### src/rtl/vram_write_buffer_pkg.sv
// Shared definitions for the VRAM posted-write buffer.
// Optional feature macro: VRAM_WBUF_COALESCE_EN (store coalescing on the newest entry).
package vram_write_buffer_pkg;

  // Default VRAM geometry
  localparam int VRAM_ADDR_W = 16;
  localparam int VRAM_DATA_W = 16;
  localparam int VRAM_DEPTH  = 8;

  // Drain FSM encodings
  typedef enum logic {
    ST_IDLE  = 1'b0,
    ST_ISSUE = 1'b1
  } wbuf_state_e;

  // Occupancy counter width: must represent 0..depth inclusive
  function automatic int lvl_width(input int depth);
    return $clog2(depth) + 1;
  endfunction

endpackage

### src/rtl/vram_write_buffer_if.sv
// CPU-store / VRAM-write bus bundle for the VRAM posted-write buffer.
// master = CPU/VGA side that drives stores and blanking, slave = the buffer.
interface vram_write_buffer_if
  import vram_write_buffer_pkg::*;
#(
  parameter int ADDR_W = VRAM_ADDR_W,
  parameter int DATA_W = VRAM_DATA_W,
  parameter int DEPTH  = VRAM_DEPTH
) ();

  localparam int LVL_W = lvl_width(DEPTH);

  logic              cpu_we;
  logic [ADDR_W-1:0] cpu_addr;
  logic [DATA_W-1:0] cpu_data;
  logic              cpu_full;
  logic              vga_blank;
  logic              vram_we;
  logic [ADDR_W-1:0] vram_addr;
  logic [DATA_W-1:0] vram_data;
  logic              ovf;
  logic [LVL_W-1:0]  level;

  modport master (
    output cpu_we, cpu_addr, cpu_data, vga_blank,
    input  cpu_full, vram_we, vram_addr, vram_data, ovf, level
  );

  modport slave (
    input  cpu_we, cpu_addr, cpu_data, vga_blank,
    output cpu_full, vram_we, vram_addr, vram_data, ovf, level
  );

endinterface

### src/rtl/vram_write_buffer_sync_fifo.sv
// Synchronous FIFO for the VRAM write buffer: push at tail, pop at head,
// occupancy counter, plus an overwrite port on the newest (tail-1) entry
// used for store coalescing. The caller never pushes and overwrites together.
module vram_write_buffer_sync_fifo
  import vram_write_buffer_pkg::*;
#(
  parameter int WIDTH = 32,
  parameter int KEY_W = 16,
  parameter int DEPTH = 8,
  parameter int LVL_W = lvl_width(DEPTH)
) (
  input  logic             clki,
  input  logic             rst,
  input  logic             push,
  input  logic [WIDTH-1:0] push_data,
  input  logic             pop,
  input  logic             ovw,
  input  logic [WIDTH-1:0] ovw_data,
  output logic [WIDTH-1:0] head_data,
  output logic [KEY_W-1:0] tail_key,
  output logic [LVL_W-1:0] level
);

  localparam int PTR_W = $clog2(DEPTH);

  logic [WIDTH-1:0] mem_r [DEPTH];
  logic [PTR_W-1:0] wr_ptr_r;
  logic [PTR_W-1:0] rd_ptr_r;
  logic [PTR_W-1:0] tail_ptr_s;
  logic [LVL_W-1:0] level_r;

  assign tail_ptr_s = wr_ptr_r - PTR_W'(1);
  assign head_data  = mem_r[rd_ptr_r];
  assign tail_key   = mem_r[tail_ptr_s][WIDTH-1 -: KEY_W];
  assign level      = level_r;

  // Storage array: new entry at tail, or in-place rewrite of the newest entry
  always_ff @(posedge clki) begin
    if (push) begin
      mem_r[wr_ptr_r] <= push_data;
    end else if (ovw) begin
      mem_r[tail_ptr_s] <= ovw_data;
    end
  end

  // Pointers wrap naturally (power-of-two depth); level tracks occupancy
  always_ff @(posedge clki or posedge rst) begin
    if (rst) begin
      wr_ptr_r <= PTR_W'(0);
      rd_ptr_r <= PTR_W'(0);
      level_r  <= LVL_W'(0);
    end else begin
      if (push) begin
        wr_ptr_r <= wr_ptr_r + PTR_W'(1);
      end
      if (pop) begin
        rd_ptr_r <= rd_ptr_r + PTR_W'(1);
      end
      case ({push, pop})
        2'b10:   level_r <= level_r + LVL_W'(1);
        2'b01:   level_r <= level_r - LVL_W'(1);
        default: level_r <= level_r;
      endcase
    end
  end

endmodule

### src/rtl/vram_write_buffer.sv
// Posted-write buffer between the CPU bus and the VGA framebuffer write port.
// CPU stores are queued and drained into VRAM one per clock, only while the
// VGA timing reports blanking. Optional macro VRAM_WBUF_COALESCE_EN merges a
// store into the newest queued entry when the addresses match.
module vram_write_buffer
  import vram_write_buffer_pkg::*;
#(
  parameter int ADDR_W = VRAM_ADDR_W,
  parameter int DATA_W = VRAM_DATA_W,
  parameter int DEPTH  = VRAM_DEPTH
) (
  input logic             clki,
  input logic             rst,
  vram_write_buffer_if.slave bus
);

  localparam int LVL_W = lvl_width(DEPTH);
  localparam int ENT_W = ADDR_W + DATA_W;

  wbuf_state_e       state_r;
  wbuf_state_e       state_nxt_s;
  logic [LVL_W-1:0]  level_s;
  logic [LVL_W-1:0]  lvl_after_s;
  logic [ENT_W-1:0]  head_s;
  logic [ADDR_W-1:0] tail_addr_s;
  logic              full_s;
  logic              pop_s;
  logic              push_s;
  logic              coal_s;
  logic              drop_s;
  logic              vram_we_r;
  logic [ADDR_W-1:0] vram_addr_r;
  logic [DATA_W-1:0] vram_data_r;
  logic              ovf_r;

  vram_write_buffer_sync_fifo #(
    .WIDTH (ENT_W),
    .KEY_W (ADDR_W),
    .DEPTH (DEPTH),
    .LVL_W (LVL_W)
  ) u_fifo (
    .clki      (clki),
    .rst       (rst),
    .push      (push_s),
    .push_data ({bus.cpu_addr, bus.cpu_data}),
    .pop       (pop_s),
    .ovw       (coal_s),
    .ovw_data  ({bus.cpu_addr, bus.cpu_data}),
    .head_data (head_s),
    .tail_key  (tail_addr_s),
    .level     (level_s)
  );

`ifndef VRAM_WBUF_COALESCE_EN
  logic tail_unused_s;
  assign tail_unused_s = ^tail_addr_s;
`endif

  // Store admission: pop, coalesce, push or drop for the current cycle
  always_comb begin
    full_s = (level_s == LVL_W'(DEPTH));
    pop_s  = (state_r == ST_ISSUE) && (level_s != LVL_W'(0));
`ifdef VRAM_WBUF_COALESCE_EN
    // The newest entry is only safe to rewrite if it is not leaving this cycle
    coal_s = bus.cpu_we && (level_s != LVL_W'(0)) && (tail_addr_s == bus.cpu_addr) &&
             !(pop_s && (level_s == LVL_W'(1)));
`else
    coal_s = 1'b0;
`endif
    push_s      = bus.cpu_we && !coal_s && (!full_s || pop_s);
    drop_s      = bus.cpu_we && !coal_s && full_s && !pop_s;
    lvl_after_s = level_s + LVL_W'(push_s) - LVL_W'(pop_s);
  end

  // Drain FSM next state: keep issuing while blanking and entries remain
  always_comb begin
    state_nxt_s = state_r;
    case (state_r)
      ST_IDLE: begin
        if ((level_s != LVL_W'(0)) && bus.vga_blank) begin
          state_nxt_s = ST_ISSUE;
        end else begin
          state_nxt_s = ST_IDLE;
        end
      end
      ST_ISSUE: begin
        if ((lvl_after_s != LVL_W'(0)) && bus.vga_blank) begin
          state_nxt_s = ST_ISSUE;
        end else begin
          state_nxt_s = ST_IDLE;
        end
      end
      default: state_nxt_s = ST_IDLE;
    endcase
  end

  // Drain FSM state register
  always_ff @(posedge clki or posedge rst) begin
    if (rst) begin
      state_r <= ST_IDLE;
    end else begin
      state_r <= state_nxt_s;
    end
  end

  // VRAM write port registers (hold last write) and sticky overflow flag
  always_ff @(posedge clki or posedge rst) begin
    if (rst) begin
      vram_we_r   <= 1'b0;
      vram_addr_r <= ADDR_W'(0);
      vram_data_r <= DATA_W'(0);
      ovf_r       <= 1'b0;
    end else begin
      vram_we_r <= pop_s;
      if (pop_s) begin
        vram_addr_r <= head_s[ENT_W-1 -: ADDR_W];
        vram_data_r <= head_s[DATA_W-1:0];
      end
      if (drop_s) begin
        ovf_r <= 1'b1;
      end
    end
  end

  assign bus.cpu_full  = full_s;
  assign bus.vram_we   = vram_we_r;
  assign bus.vram_addr = vram_addr_r;
  assign bus.vram_data = vram_data_r;
  assign bus.ovf       = ovf_r;
  assign bus.level     = level_s;

endmodule

### src/flat_wrapper.sv
// flat-port wrapper written by rule: the top's interface ports become plain ports
module vram_write_buffer_flat import vram_write_buffer_pkg::*;
#(
  parameter int ADDR_W = VRAM_ADDR_W,
  parameter int DATA_W = VRAM_DATA_W,
  parameter int DEPTH  = VRAM_DEPTH
)
  (clki, rst, bus_cpu_we, bus_cpu_addr, bus_cpu_data, bus_vga_blank, bus_cpu_full, bus_vram_we, bus_vram_addr, bus_vram_data, bus_ovf, bus_level);
  vram_write_buffer_if #(.ADDR_W(ADDR_W), .DATA_W(DATA_W), .DEPTH(DEPTH)) bus_i ();
  input logic clki;
  input logic rst;
  input wire logic [$bits(bus_i.cpu_we)-1:0] bus_cpu_we;
  input wire logic [$bits(bus_i.cpu_addr)-1:0] bus_cpu_addr;
  input wire logic [$bits(bus_i.cpu_data)-1:0] bus_cpu_data;
  input wire logic [$bits(bus_i.vga_blank)-1:0] bus_vga_blank;
  output wire logic [$bits(bus_i.cpu_full)-1:0] bus_cpu_full;
  output wire logic [$bits(bus_i.vram_we)-1:0] bus_vram_we;
  output wire logic [$bits(bus_i.vram_addr)-1:0] bus_vram_addr;
  output wire logic [$bits(bus_i.vram_data)-1:0] bus_vram_data;
  output wire logic [$bits(bus_i.ovf)-1:0] bus_ovf;
  output wire logic [$bits(bus_i.level)-1:0] bus_level;
  assign bus_i.cpu_we = bus_cpu_we;
  assign bus_i.cpu_addr = bus_cpu_addr;
  assign bus_i.cpu_data = bus_cpu_data;
  assign bus_i.vga_blank = bus_vga_blank;
  assign bus_cpu_full = bus_i.cpu_full;
  assign bus_vram_we = bus_i.vram_we;
  assign bus_vram_addr = bus_i.vram_addr;
  assign bus_vram_data = bus_i.vram_data;
  assign bus_ovf = bus_i.ovf;
  assign bus_level = bus_i.level;
  vram_write_buffer #(.ADDR_W(ADDR_W), .DATA_W(DATA_W), .DEPTH(DEPTH)) u_core (.clki(clki), .rst(rst), .bus(bus_i));
endmodule
### config.mk
export PLATFORM = asap7
export DESIGN_NAME = vram_write_buffer_flat
export DESIGN_NICKNAME = d
export VERILOG_FILES = /design/src/rtl/vram_write_buffer_pkg.sv /design/src/rtl/vram_write_buffer_if.sv /design/src/rtl/vram_write_buffer_sync_fifo.sv /design/src/rtl/vram_write_buffer.sv /design/src/flat_wrapper.sv
export SDC_FILE = /design/constraint.sdc
export NUM_CORES = 1
export LEC_CHECK = 0
export ABC_AREA = 1
export BUFFER_PORTS_ARGS = -buffer_cell BUFx2_ASAP7_75t_R
export CORE_UTILIZATION = 56
export CORNER = BC
export DETAILED_ROUTE_END_ITERATION = 12
export HOLD_SLACK_MARGIN = 6.0
export PLACE_DENSITY = 0.79
export SYNTH_ARGS = -nofsm -noshare
export SYNTH_HDL_FRONTEND = slang
export SYNTH_SLANG_ARGS = --single-unit
### constraint.sdc
# times in ps, capacitances in fF
create_clock -name clki -period 270 [get_ports clki]
set_input_delay 13.5 -clock clki [delete_from_list [all_inputs] [get_ports clki]]
set_output_delay 13.5 -clock clki [all_outputs]
set_load 0.5 [all_outputs]
### asap7_excerpts/config.mk
# Some lines of asap7/config.mk
# A value set with ?= is a default, which the design's own settings replace.
export DONT_USE_CELLS          = *x1p*_ASAP7* *xp*_ASAP7*
export DONT_USE_CELLS          += SDF* ICG*
export IO_PLACER_H             ?= M4
export IO_PLACER_V             ?= M5
export MIN_ROUTING_LAYER       ?= M2
export MIN_CLK_ROUTING_LAYER   ?= M4
export MAX_ROUTING_LAYER       ?= M7
### asap7_excerpts/tech.lef
# Some lines of asap7/lef/asap7_tech_1x_201209.lef
LAYER M1
  TYPE ROUTING ;
  DIRECTION VERTICAL ;
  PITCH 0.036 ;
  WIDTH 0.018 ;
END M1
LAYER M2
  TYPE ROUTING ;
  DIRECTION HORIZONTAL ;
  WIDTH 0.018 ;
  PITCH 0.045 0.036 ;
END M2
LAYER M3
  TYPE ROUTING ;
  DIRECTION VERTICAL ;
  PITCH 0.036 ;
  WIDTH 0.018 ;
END M3
LAYER M4
  TYPE ROUTING ;
  DIRECTION HORIZONTAL ;
  PITCH 0.048 ;
  WIDTH 0.024 ;
END M4
LAYER M5
  TYPE ROUTING ;
  DIRECTION VERTICAL ;
  PITCH 0.048 ;
  WIDTH 0.024 ;
END M5
LAYER M6
  TYPE ROUTING ;
  DIRECTION HORIZONTAL ;
  PITCH 0.064 ;
  WIDTH 0.032 ;
END M6
LAYER M7
  TYPE ROUTING ;
  DIRECTION VERTICAL ;
  PITCH 0.064 ;
  WIDTH 0.032 ;
  TYPE ROUTING ;
  DIRECTION VERTICAL ;
END M7
# Some lines of asap7/lef/asap7sc7p5t_28_R_1x_220121a.lef
SITE asap7sc7p5t
  CLASS CORE ;
  SIZE 0.054 BY 0.270 ;
END asap7sc7p5t
### asap7_excerpts/setRC.tcl
# Some lines of asap7/setRC.tcl
# kohm/um and fF/um, for estimates until the routed wires are extracted.
set_layer_rc -layer M2 -resistance 4.62311E-02 -capacitance 1.84542E-01
set_layer_rc -layer M3 -resistance 3.63251E-02 -capacitance 1.53955E-01
set_layer_rc -layer M4 -resistance 2.03083E-02 -capacitance 1.89434E-01
set_layer_rc -layer M5 -resistance 1.93005E-02 -capacitance 1.71593E-01
set_layer_rc -layer M6 -resistance 1.18619E-02 -capacitance 1.76146E-01
set_layer_rc -layer M7 -resistance 1.25311E-02 -capacitance 1.47030E-01
set_wire_rc -signal -resistance 3.23151E-02 -capacitance 1.73323E-01
set_wire_rc -clock -resistance 5.13971E-02 -capacitance 1.44549E-01
### asap7_excerpts/cells.lib
/* An excerpt, not the whole library; the values are those that the flow read. Cells: for some kinds
   of gate, the type with the most total area after synthesis of run 1. Some cells of the worst
   setup path after layout of run 1 are included. Delay tables are given for some arcs of that path.
   Of an arc's conditions, only those that set its delay on the path are kept. The other tables are
   samples, cut to their first index points. All files have the units and conditions of the first.
   Everything else is left out. */
/* asap7/lib/NLDM/asap7sc7p5t_AO_RVT_FF_nldm_211120.lib.gz */
library (asap7sc7p5t_AO_RVT_FF_nldm_211120) {
  delay_model : table_lookup;
  capacitive_load_unit (1,ff);
  leakage_power_unit : "1pW";
  time_unit : "1ps";
  voltage_unit : "1V";
  nom_temperature : 0;
  nom_voltage : 0.77;
  operating_conditions (PVT_0P77V_0C) {
    process : 1;
    temperature : 0;
    voltage : 0.77;
  }
  cell (AO21x1_ASAP7_75t_R) {
    area : 0.08748;
    leakage_power () {
      value : 82.0151;
    }
    pin (Y) {
      direction : output;
      function : "(A1 * A2) + (B)";
    }
    pin (A1) {
      direction : input;
      capacitance : 0.620008;
    }
    pin (A2) {
      direction : input;
      capacitance : 0.634173;
    }
    pin (B) {
      direction : input;
      capacitance : 0.634463;
    }
  }
}
/* asap7/lib/NLDM/asap7sc7p5t_INVBUF_RVT_FF_nldm_220122.lib.gz */
library (asap7sc7p5t_INVBUF_RVT_FF_nldm_211120) {
  lu_table_template (delay_template_7x7_x1) {
    variable_1 : input_net_transition;
    variable_2 : total_output_net_capacitance;
  }
  cell (BUFx6f_ASAP7_75t_R) {
    area : 0.1458;
    pin (Y) {
      direction : output;
      function : "A";
      timing () {
        related_pin : "A";
        timing_sense : positive_unate;
        timing_type : combinational;
        cell_fall (delay_template_7x7_x1) {
          index_1 ("5, 10, 20, 40, 80, 160, 320");
          index_2 ("2.88, 5.76, 11.52, 23.04, 46.08, 92.16, 184.32");
          values ( \
            "11.6621, 13.293, 16.0337, 20.8956, 30.1405, 48.369, 84.7359", \
            "13.3651, 14.9841, 17.745, 22.5971, 31.841, 50.0699, 86.4332", \
            "16.4406, 18.0847, 20.795, 25.6444, 34.9128, 53.1437, 89.5148", \
            "20.8547, 22.59, 25.426, 30.38, 39.6808, 57.9089, 94.2168", \
            "27.0463, 28.9333, 31.9833, 37.1106, 46.4456, 64.7215, 101.006", \
            "35.7222, 37.8226, 41.1084, 46.4533, 55.8543, 74.0139, 110.301", \
            "48.2373, 50.5824, 54.2681, 60.1279, 69.7688, 87.9994, 124.265" \
          );
        }
      }
    }
    pin (A) {
      direction : input;
      capacitance : 1.33316;
    }
  }
  cell (INVx1_ASAP7_75t_R) {
    area : 0.04374;
    leakage_power () {
      value : 32.6162;
    }
    pin (Y) {
      direction : output;
      function : "!A";
    }
    pin (A) {
      direction : input;
      capacitance : 0.683716;
    }
  }
}
/* asap7/lib/NLDM/asap7sc7p5t_OA_RVT_FF_nldm_211120.lib.gz */
library (asap7sc7p5t_OA_RVT_FF_nldm_211120) {
  lu_table_template (delay_template_7x7_x1) {
    variable_1 : input_net_transition;
    variable_2 : total_output_net_capacitance;
  }
  cell (OAI21x1_ASAP7_75t_R) {
    area : 0.11664;
    leakage_power () {
      value : 91.5746;
    }
    pin (Y) {
      direction : output;
      function : "(!A1 * !A2) + (!B)";
      timing () {
        related_pin : "B";
        timing_sense : negative_unate;
        timing_type : combinational;
        when : "(!A1 * A2)";
        cell_fall (delay_template_7x7_x1) {
          index_1 ("5, 10, 20, 40, 80, 160, 320");
          index_2 ("0.72, 1.44, 2.88, 5.76, 11.52, 23.04, 46.08");
          values ( \
            "6.41503, 7.94793, 10.8912, 16.7177, 28.2227, 51.147, 97.0031", \
            "7.78411, 9.36725, 12.2977, 18.1639, 29.6751, 52.5956, 98.4508", \
            "9.66994, 11.7389, 15.2334, 21.1872, 32.652, 55.5896, 101.466", \
            "12.1052, 14.8063, 19.3571, 26.8192, 38.8282, 61.7045, 107.501", \
            "15.1958, 18.5703, 24.6103, 34.2527, 49.8587, 74.4561, 119.809", \
            "19.0765, 23.6156, 31.3625, 44.044, 64.2325, 95.8091, 145.462", \
            "23.9002, 29.6323, 39.6863, 56.1053, 82.5741, 124.173, 187.561" \
          );
        }
      }
    }
    pin (A1) {
      direction : input;
      capacitance : 1.23921;
    }
    pin (A2) {
      direction : input;
      capacitance : 1.07892;
    }
    pin (B) {
      direction : input;
      capacitance : 1.37889;
    }
  }
}
/* asap7/lib/NLDM/asap7sc7p5t_SIMPLE_RVT_FF_nldm_211120.lib.gz */
library (asap7sc7p5t_SIMPLE_RVT_FF_nldm_250407) {
  cell (NAND2x1_ASAP7_75t_R) {
    area : 0.08748;
    cell_leakage_power : 73.0228;
    leakage_power () {
      value : 73.0228;
    }
    pin (Y) {
      direction : output;
      function : "(!A) + (!B)";
    }
    pin (A) {
      direction : input;
      capacitance : 1.07898;
    }
    pin (B) {
      direction : input;
      capacitance : 1.08055;
    }
  }
}
/* asap7/lib/NLDM/asap7sc7p5t_SEQ_RVT_FF_nldm_220123.lib */
library (asap7sc7p5t_SEQ_RVT_FF_nldm_220123) {
  power_lut_template (passive_power_template_7x1) {
    variable_1 : input_transition_time;
  }
  cell (DFFHQNx1_ASAP7_75t_R) {
    area : 0.2916;
    leakage_power () {
      value : 150.698;
    }
    pin (QN) {
      direction : output;
      function : "IQN";
    }
    pin (CLK) {
      direction : input;
      capacitance : 0.52201;
      internal_power () {
        when : "(!D * !QN)";
        fall_power (passive_power_template_7x1) {
          index_1 ("5, 10");
          values ( \
            "0.729938, 0.724046" \
          );
        }
      }
    }
    pin (D) {
      direction : input;
      capacitance : 0.62135;
    }
    ff (IQN,IQNN) {
      clocked_on : "CLK";
      next_state : "!D";
    }
  }
}
**Use of the excerpt's cells after synthesis of run 1**

Cells by type:

| cell | count | total area (µm²) |
|---|---|---|
| DFFHQNx1 | 256 | 74.650 |
| OAI21x1 | 336 | 39.191 |
| NAND2x1 | 294 | 25.719 |
| INVx1 | 338 | 14.784 |
| AO21x1 | 109 | 9.535 |
| BUFx6f | 6 | 0.875 |
| types not in the excerpt (20) | 363 | 50.461 |
| total | 1,702 | 215.215 |

**Slew, load and delay along the final worst setup path of run 1**

Loads are pin plus wire capacitance. Wire resistance can move a delay away from a plain table lookup.

- Kind: register -> register
- Clock arrival at the launching flip-flop: 69.3 ps

Arc by arc:

| cell | pins | edge in and out | input wire delay (ps) | slew at the input (ps) | fanout | load (fF) | arc delay (ps) |
|---|---|---|---|---|---|---|---|
| DFFASRHQNx1 | CLK -> QN | rise -> fall | 0.0 | 11.1 | 4 | 3.71 | 51.2 |
| NAND2x1 | B -> Y | fall -> rise | 0.3 | 32.0 | 3 | 4.13 | 24.1 |
| NOR2x2 | A -> Y | rise -> fall | 0.3 | 32.7 | 2 | 2.16 | 14.0 |
| AOI21x1 | A1 -> Y | fall -> rise | 0.1 | 15.0 | 1 | 1.38 | 10.8 |
| BUFx6f | A -> Y | rise -> rise | 0.1 | 15.7 | 8 | 14.47 | 18.2 |
| BUFx3 | A -> Y | rise -> rise | 4.2 | 23.4 | 2 | 5.98 | 21.0 |
| NAND3x2 | A -> Y | rise -> fall | 0.5 | 15.9 | 4 | 5.15 | 11.9 |
| BUFx6f | A -> Y | fall -> fall | 1.3 | 22.6 | 25 | 33.73 | 25.7 |
| NAND2x1 | B -> Y | fall -> rise | 11.0 | 48.8 | 1 | 1.53 | 18.6 |
| OAI21x1 | B -> Y | rise -> fall | 0.2 | 21.3 | 1 | 0.64 | 9.6 |
| BUFx2 | A -> Y | fall -> fall | 0.0 | 13.5 | 1 | 0.78 | 15.1 |

- Arrival: 307.7 ps
- Data required time: 336.3 ps
- Slack: 28.6 ps

==> results.yml, run 1 <==
status:
  outcome: "completed"
synth:
  yosysTopAreaCell: "DFFHQNx1"
  avgSynthCellArea_sq_um: 0.126
  synth_area_sq_um: 215
  synthArstFlopShare: 0.150
  yosysMostFrequentCell: "INVx1"
  synth_cell_types: 26
  synth_ff_type: "DFFHQNx1"
  yosysTopAreaCellShare: 0.347
  synth_common_cells: "INVx1 (338), OAI21x1 (336), NAND2x1 (294)"
  yosysSeqAreaShare: 0.426
  yosysWarnings: 1
  ys_ff_latch: 301
  ys_top_cells_by_area: "DFFHQNx1 (35%), OAI21x1 (18%), NAND2x1 (12%), DFFASRHQNx1 (7.9%), INVx1 (6.9%)"
  synthCells: 1702
clocking:
  numCtsBuffers: 36
  cts_root_buf: "BUFx4"
  clkLatencyLatePin_ps: 73
  clock-sinks: 301
  cts_tree: "built"
  htreeDepth: 2
  path_clk_slew_ps: 12
  cts_buffer_depth: 3
  cts_resized: 0
die:
  std_cell_rows: 72
  dieArea_sq_um: 467
  coreArea_sq_um: 380
  start_util: 0.566
  die_x_microns: 21.6
  pin_count: 75
  die_h_microns: 21.6
setup_path:
  setup.worst_path.start: "u_core.u_fifo.level[2]$_DFFE_PP0P_"
  max_stage_delay_ps: 51
  crit_chain: "NAND2x1 -> NOR2x2 -> AOI21x1 -> BUFx6f -> BUFx3 -> NAND3x2 -> BUFx6f -> NAND2x1 -> OAI21x1 -> BUFx2"
  crit_buf_inv: 4
  path_max_fanout: 25
  crit_family: "buffers and inverters"
  r2r_start: "u_core.u_fifo.level[2]$_DFFE_PP0P_"
  cp.arrival_ps: 308
  cp-end-kind: "flop"
  worstSetupStartpointType: "flop"
  crit_type: "flop to flop"
  required_ps: 336
  slowest_stage: "DFFASRHQNx1"
final_layout:
  drive_gt1_frac: 0.267
  fillers: 2095
  diodes: 0
  area_growth_pct: 14.3
  fin_util: 0.647
  final_nets: 2026
  fin_cells: 2158
  multi_input_area_sq_um: 100
  seqCellArea_sq_um: 91.7
sta:
  setup_violations: 0
  layout_min_cycle_time_ps: 241
  hold_violations: 0
  holdWs_ps: 9.25
  worst_pin_slew_ps: 145
  finalCritPeriodShare: 0.894
  rsz0062_at_grt: "false"
  maxSlewHeadroom: 0.547
  max_freq_ghz: 4.14
  finalSetupTns_ps: 0
  final-max-slew-violation-count: 0
  clock-skew-final_ps: 6.05
route:
  drcViolationCount: 0
  totalWireLength_microns: 4190
  firstDrtPassIters: 3
  ant_nets: 0
  wl_per_cell_microns: 1.94
  vias: 14640
  drt_iter0_drc: 210
  viasPerCell: 6.78
pwr:
  pwr-share-clk: 0.143
  p_int_mw: 5.92
  peakVddDrop_mv: 11.4
  p_total_mw: 9.59
  p_sw_mw: 3.67
  seqPwrFrac: 0.358
  comb_power_share: 0.499
  swShare: 0.383
  cellPowerDensity_mw_per_mm2: 39000
  leakagePower_nw: 138
global_routing:
  grt_pass1_wl_microns: 6740
  grt_pass1_vias: 13894
  grt_usage: 0.112
  grt_overflow: 0
  grt_max_degree: 48
placement:
  dp_cells: 1921
  dpl.hpwl_microns: 2620
  gp_congestion: 0.545
  place.port_buffers: 74
worst_hold_path:
  hp-class: "primary input to async pin"
flow_run:
  maxCapViolations: 0
-- routing by layer --
metal / wire (microns) / track usage / share of wire / up-vias
M2: 1550 / 0.260 / 0.37 / 8024
M5: 88 / 0.0181 / 0.021 / 0
M4: 414 / 0.0220 / 0.099 / 96
M3: 2140 / 0.241 / 0.51 / 707
M1: - / - / - / 5813
M7: 0 / 0 / 0 / -
M6: 0 / 0 / 0 / 0
-- power by group through the flow --
stage	registers [mW]	clock network (mW)	logic, mW
floorplan	3.44	0	4.10
global placement	3.48	0	4.57
detailed placement	3.49	0	4.62
CTS	3.44	1.38	4.79
global route	3.47	1.44	5.02
finish	3.43	1.37	4.79
-- worst register-to-register path, stage delays in order, from the launching register on --
cell and delay, ps:
DFFASRHQNx1 51, NAND2x1 24, NOR2x2 14, AOI21x1 11, BUFx6f 18, BUFx3 25
NAND3x2 12, BUFx6f 27, NAND2x1 30, OAI21x1 10, BUFx2 15
-- what timing repair did --
item | 4_1_cts | 5_1_grt
endpoints found under the hold margin | 308 | 0
endpoints found under the setup margin | 0 | 9
setup buffers | 0 | 2
hold buffers | 172 | 0
-- cell usage in the layout, fill, tap and decap left out, drive strengths merged --
cell       count
BUF          366
OR4            1
AND2           5
DFFHQN       256
OAI21        336
XOR2           5
AND3          36
NAND3         11
NOR2          14
TIEHI         45
OA21         108
INV          341
FA             1
NAND2        332
AOI21          3
AO21         109
DFFASRHQN     45
-- cell type report --
cell class	count	share of cell area
flip-flops and latches	301	0.373
clock inverters	1	0.000296
clock buffers	62	0.0350
inverters	340	0.0607
multi-input cells	961	0.408
tie cells	45	0.00800
repair buffers	304	0.0983
well taps	144	0.0171
-- metrics by stage --
| step | setup slack [ps] | instance area, sq um |
|---|---|---|
| 5_1_grt | 22.1 | 246 |
| 3_5_place_dp | 17.3 | 224 |
| 6_report | 28.6 | 246 |
| 3_3_place_gp | 19.9 | 224 |
| 2_1_floorplan | 3.67 | 217 |
| 4_1_cts | 7.56 | 246 |
-- registers in the layout (all words and copies together) (netlist names) --
register	cells
u_core.bus.vram_we	1
u_core.u_fifo.mem_r	256
u_core.u_fifo.rd_ptr_r	3
u_core.bus.vram_addr	16
u_core.bus.ovf	1
u_core.bus.vram_data	16
u_core.u_fifo.level	4
u_core.u_fifo.wr_ptr_r	3
u_core.state_r	1
-- path summary, 6_finish.rpt --
kind | depth (start not counted) | slack [ps] | to
hold / removal | 6 | 9 | u_core.bus.ovf$_DFFE_PP0P_
setup / recovery | 10 | 29 | u_core.u_fifo.mem_r[1][23]$_DFFE_PP_
setup reg to reg | 10 | 29 | u_core.u_fifo.mem_r[1][23]$_DFFE_PP_
min in group clki | 6 | 13 | u_core.bus.ovf$_DFFE_PP0P_
max in group asynchronous | 6 | 219 | u_core.bus.vram_addr[7]$_DFFE_PP0P_
hold reg to reg | 3 | 46 | u_core.u_fifo.mem_r[4][5]$_DFFE_PP_
-- cell families (layout without fill, tap and decap cells) --
family                   count (synthesis)  after routing  share of synthesized area
buffers and inverters                  439            707                      0.110
AND/OR/NAND/NOR                        399            399                      0.180
adder cells (fa/ha/maj)                  1              1                   0.000948
AO/OA/AOI/OAI                          556            556                      0.279
other                                    1             45                   0.000203
XOR/XNOR                                 5              5                    0.00373
flip-flops                             301            301                      0.426
(Power assumes the default switching activity.)
==> inputs of run 2 (changes only) <==
--- a/config.mk
+++ b/config.mk
@@ -7,11 +7,11 @@
 export LEC_CHECK = 0
 export ABC_AREA = 1
 export BUFFER_PORTS_ARGS = -buffer_cell BUFx2_ASAP7_75t_R
-export CORE_UTILIZATION = 56
+export CORE_UTILIZATION = 50
 export CORNER = BC
 export DETAILED_ROUTE_END_ITERATION = 12
 export HOLD_SLACK_MARGIN = 6.0
-export PLACE_DENSITY = 0.79
+export PLACE_DENSITY = 0.69
 export SYNTH_ARGS = -nofsm -noshare
 export SYNTH_HDL_FRONTEND = slang
 export SYNTH_SLANG_ARGS = --single-unit
==> constraint.sdc (replaced) <==
# times in ps, capacitances in fF
create_clock -name clki -period 240 [get_ports clki]
set_input_delay 12 -clock clki [delete_from_list [all_inputs] [get_ports clki]]
set_output_delay 12 -clock clki [all_outputs]
set_load 0.5 [all_outputs]
==> results.yml, run 2 (synthesis gave the netlist of run 1 again) <==
clocking:
  clkLatencyLatePin_ps: 73
  cts_root_buf: "BUFx4"
  path_clk_slew_ps: 12
  numCtsBuffers: 36
  htreeDepth: 2
  cts_tree: "built"
  clock-sinks: 301
  cts_buffer_depth: 3
route:
  drcViolationCount: 0
  drt_iter0_drc: 213
  firstDrtPassIters: 4
  m2Wirelength_microns: 1690
  viasPerCell: 6.66
  dr_wl_m3_microns: 2150
  wl_m4_microns: 304
  wl_per_cell_microns: 1.94
  vias: 14555
  totalWireLength_microns: 4240
  ant_nets: 0
sta:
  hold_violations: 0
  holdWs_ps: 11.8
  finalSetupTns_ps: 0
  worst_pin_slew_ps: 116
  layout_min_cycle_time_ps: 234
  max_freq_ghz: 4.28
  setup_violations: 0
  finalCritPeriodShare: 0.974
  maxSlewHeadroom: 0.637
  rsz0062_at_grt: "false"
  timing.final.ws_setup_ps: 6.19
  clock-skew-final_ps: 4.21
  final-max-slew-violation-count: 0
status:
  outcome: "completed"
placement:
  postPlaceCellArea_sq_um: 226
  dp_cells: 1936
  place.port_buffers: 74
  post-place-ws_ps: 10.9
  gp_congestion: 0.558
  dpl.hpwl_microns: 2770
pwr:
  leakagePower_nw: 141
  cellPowerDensity_mw_per_mm2: 43500
  peakVddDrop_mv: 13.3
setup_path:
  required_ps: 307
  ff2ff_path_depth: 11
  path_max_fanout: 18
  worst-path-stages: 11
  cp-end-kind: "flop"
  rrSetupSlack_ps: 6
  crit_type: "flop to flop"
  max_stage_delay_ps: 42
  crit_chain: "BUFx3 -> NAND2x2 -> NOR2x2 -> AOI21x1 -> BUFx6f -> BUFx6f -> NAND3x2 -> BUFx3 -> NAND2x1 -> OAI21x1 -> BUFx2"
  r2r_start: "u_core.u_fifo.level[2]$_DFFE_PP0P_"
  worstSetupStartpointType: "flop"
  setup.worst_path.start: "u_core.u_fifo.level[2]$_DFFE_PP0P_"
  slowest_stage: "DFFASRHQNx1"
  crit_path_end: "u_core.u_fifo.mem_r[2][3]$_DFFE_PP_"
  crit_family: "buffers and inverters"
  r2r-end: "u_core.u_fifo.mem_r[2][3]$_DFFE_PP_"
  crit_buf_inv: 5
  cp.arrival_ps: 301
final_layout:
  diodes: 0
  final_common_cell: "INVx1"
  area_growth_pct: 15.5
  final_cell_mix: "INVx1 (337), OAI21x1 (336), NAND2x1 (288), BUFx2 (269), DFFHQNx1 (256)"
  fin_cells: 2184
  top_register: "u_core.u_fifo.mem_r"
  drive_gt1_frac: 0.276
  final_nets: 2044
  stdcell_area_sq_um: 249
  largest_register_ffs: 256
global_routing:
  grt_overflow: 0
  grt_pass1_vias: 13616
  grt_max_degree: 48
  grt_usage: 0.102
  grt_pass1_wl_microns: 6780
die:
  die_h_microns: 22.7
  std_cell_rows: 76
  coreArea_sq_um: 424
  start_util: 0.507
  pin_count: 75
  die_x_microns: 22.7
  dieArea_sq_um: 517
worst_hold_path:
  min_from: "bus_cpu_addr[2]"
  hp-class: "primary input to flop"
flow_run:
  maxCapViolations: 0
run 2: cell count changes in the layout (fill, tap and decap cells not counted), moves of 2 or more:
cell / before / now
NAND2x2: 38 / 44
BUFx6f: 20 / 31
NAND2x1: 294 / 288
BUFx4f: 6 / 3
BUFx3: 38 / 40
BUFx2: 264 / 269
run 2: worst min-delay path by stage:
stage	end	cells after the start
floorplan	u_core.state_r$_DFF_PP0_	1
global placement	u_core.state_r$_DFF_PP0_	2
detailed placement	u_core.state_r$_DFF_PP0_	2
CTS	u_core.u_fifo.mem_r[5][6]$_DFFE_PP_	7
global route	u_core.u_fifo.mem_r[2][15]$_DFFE_PP_	7
finish	u_core.u_fifo.mem_r[5][18]$_DFFE_PP_	7
run 2: tightest hold or removal path, stage by stage:
cell and delay, ps:
BUFx2 10, BUFx2 12, BUFx2 12, BUFx2 12, INVx1 5, BUFx2 24, OAI21x1 8
run 2: area by class of cell:
cell class	instances	area [sq um]
Tap cell	152	4.43
Sequential cell	301	91.7
Inverter	340	14.9
Clock inverter	2	0.117
Clock buffer	61	8.31
Multi-Input combinational cell	961	101
Timing Repair Buffer	322	26.5
Tie cell	45	1.97
Fill cell	2364	176
run 2: report_power, final:
part           total, mW  internal (mW)  leakage [nW]  switching (mW)
combinational       5.44           2.35          88.8            3.09
clock               1.51          0.837          6.86           0.676
sequential          3.86           3.49          45.5           0.371
total               10.8           6.68           141            4.14
run 2: stage by stage:
stage                     utilization  power (mW)
after floorplan                     -        8.49
after global placement          0.533        9.11
after detailed placement        0.533        9.16
after CTS                       0.583        10.8
after global routing            0.586        11.2
final                           0.586        10.8
run 2: repair_timing:
action / CTS / global route
resized for setup: 0 / 7
hold endpoints to repair: 309 / 0
endpoints found under the setup margin: 0 / 18
setup buffers: 0 / 9
hold buffers: 176 / 0
run 2: metal layers:
layer  vias up  track usage  share of wire
M3         544        0.215           0.51
M5           0       0.0171          0.022
M6           0            0              0
M2        8062        0.240           0.40
M1        5850            -              -
M4          99       0.0230          0.072
M7           -            0              0
==> inputs of run 3 (changes only) <==
==> constraint.sdc (replaced) <==
# times in ps, capacitances in fF
create_clock -name clki -period 270 [get_ports clki]
set_input_delay 13.5 -clock clki [delete_from_list [all_inputs] [get_ports clki]]
set_output_delay 13.5 -clock clki [all_outputs]
set_load 0.5 [all_outputs]
==> results.yml, run 3 (synthesis gave the netlist of run 1 again) <==
route:
  viasPerCell: 6.55
  vias: 14273
  drcViolationCount: 0
  firstDrtPassIters: 4
  drt_iter0_drc: 257
  ant_nets: 0
  totalWireLength_microns: 4260
  wl_per_cell_microns: 1.95
flow_run:
  maxCapViolations: 0
setup_path:
  r2r_start: "u_core.u_fifo.level[3]$_DFFE_PP0P_"
  path_max_fanout: 13
  ff2ff_path_depth: 10
  crit_type: "flop to flop"
  worstSetupStartpointType: "flop"
  cp.arrival_ps: 323
  cp-end-kind: "flop"
  setup.worst_path.start: "u_core.u_fifo.level[3]$_DFFE_PP0P_"
  rrSetupSlack_ps: 11
  r2r-end: "u_core.u_fifo.mem_r[1][17]$_DFFE_PP_"
  required_ps: 334
  crit_path_end: "u_core.u_fifo.mem_r[1][17]$_DFFE_PP_"
final_layout:
  largest_register_ffs: 256
  area_growth_pct: 15.0
  top_register: "u_core.u_fifo.mem_r"
  final_cell_mix: "INVx1 (337), OAI21x1 (336), NAND2x1 (294), BUFx2 (267), DFFHQNx1 (256)"
  final_common_cell: "INVx1"
  diodes: 0
  final_nets: 2035
  fillers: 2332
  fin_util: 0.583
  drive_gt1_frac: 0.271
global_routing:
  grt_pass1_wl_microns: 6810
  grt_max_degree: 48
  grt_overflow: 0
  grt_pass1_vias: 13667
  grt_usage: 0.103
die:
  die_x_microns: 22.7
  dieArea_sq_um: 517
  start_util: 0.507
  std_cell_rows: 76
  pin_count: 75
  die_h_microns: 22.7
  coreArea_sq_um: 424
sta:
  finalSetupTns_ps: 0
  rsz0062_at_grt: "false"
  finalCritPeriodShare: 0.959
  max_freq_ghz: 3.86
  worst_pin_slew_ps: 169
  final-max-slew-violation-count: 0
  hold_violations: 0
  maxSlewHeadroom: 0.472
  timing.final.ws_setup_ps: 11.1
  clock-skew-final_ps: 4.25
  setup_violations: 0
  layout_min_cycle_time_ps: 259
clocking:
  cts_buffer_depth: 3
  cts_tree: "built"
  cts_root_buf: "BUFx4"
  htreeDepth: 2
  path_clk_slew_ps: 14
  numCtsBuffers: 36
  cts_resized: 0
  clkLatencyLatePin_ps: 74
  clock-sinks: 301
placement:
  place.port_buffers: 74
  dpl.hpwl_microns: 2650
  post-place-ws_ps: 24.5
  gp_congestion: 0.544
status:
  outcome: "completed"
pwr:
  p_total_mw: 9.63
  cellPowerDensity_mw_per_mm2: 38900
  leakagePower_nw: 140
  peakVddDrop_mv: 12.7
worst_hold_path:
  hp-class: "primary input to flop"
[run 3: cell count changes in the layout (fill, tap and decap cells not counted), moves of 2 or more]
| cell | previous run | this run |
|---|---|---|
| BUFx4f | 3 | 5 |
| NAND2x1 | 288 | 294 |
| NAND2x2 | 44 | 38 |
| BUFx2 | 269 | 267 |
| BUFx6f | 31 | 26 |
| BUFx3 | 40 | 38 |
[run 3: timing repair]
item | in CTS | in global routing
setup endpoints to repair | 0 | 1
setup buffers | 0 | 6
endpoints found under the hold margin | 282 | 0
hold buffers | 175 | 0
[run 3: layer usage]
metal,routed length (microns),vias to the layer above,track usage,part of all wire
M3,2160,545,0.220,0.51
M5,102,0,0.0177,0.024
M7,0,-,0,0
M4,311,101,0.0217,0.073
M2,1690,7793,0.237,0.40
M1,-,5834,-,-
M6,0,0,0,0
[run 3: metrics by stage]
stage	hold slack (ps)	cell area, sq um	instances
after global placement	25.5	225	1931
final	10.7	247	2178
after floorplan	12.8	217	1746
after detailed placement	26.2	225	1931
after CTS	7.05	247	2172
after global routing	6.46	247	2178
[run 3: critical path, stage by stage, from the launching register on]
cell         delay [ps]
DFFASRHQNx1          56
INVx3                14
NAND2x1              12
NOR2x2               10
AOI21x1               9
BUFx6f               24
NAND3x2              44
BUFx6f               31
NAND2x2               9
OAI21x1               6
BUFx2                15
[run 3: worst min-delay path by stage]
stage	start	endpoint	depth (start not counted)
6_report	bus_cpu_addr[13]	u_core.u_fifo.mem_r[3][29]$_DFFE_PP_	7
3_3_place_gp	bus_vga_blank	u_core.state_r$_DFF_PP0_	2
2_1_floorplan	bus_vga_blank	u_core.state_r$_DFF_PP0_	1
4_1_cts	bus_cpu_data[4]	u_core.u_fifo.mem_r[4][4]$_DFFE_PP_	7
5_1_grt	bus_cpu_data[6]	u_core.u_fifo.mem_r[1][6]$_DFFE_PP_	7
3_5_place_dp	bus_vga_blank	u_core.state_r$_DFF_PP0_	2
[run 3: final cells by class]
| type | count | area [sq um] | area share |
|---|---|---|---|
| multi-input combinational | 961 | 100 | 0.405 |
| sequential | 301 | 91.7 | 0.371 |
| timing repair buffer | 313 | 25.3 | 0.102 |
| inverter | 340 | 14.9 | 0.0603 |
| clock buffer | 64 | 8.75 | 0.0354 |
| tap | 152 | 4.43 | 0.0179 |
| tie | 45 | 1.97 | 0.00795 |
| clock inverter | 2 | 0.146 | 0.000589 |
[run 3: power breakdown]
| part | total, mW | internal (mW) | switching, mW |
|---|---|---|---|
| Sequential | 3.44 | 3.10 | 0.339 |
| Clock | 1.40 | 0.783 | 0.614 |
| Combinational | 4.80 | 2.07 | 2.72 |
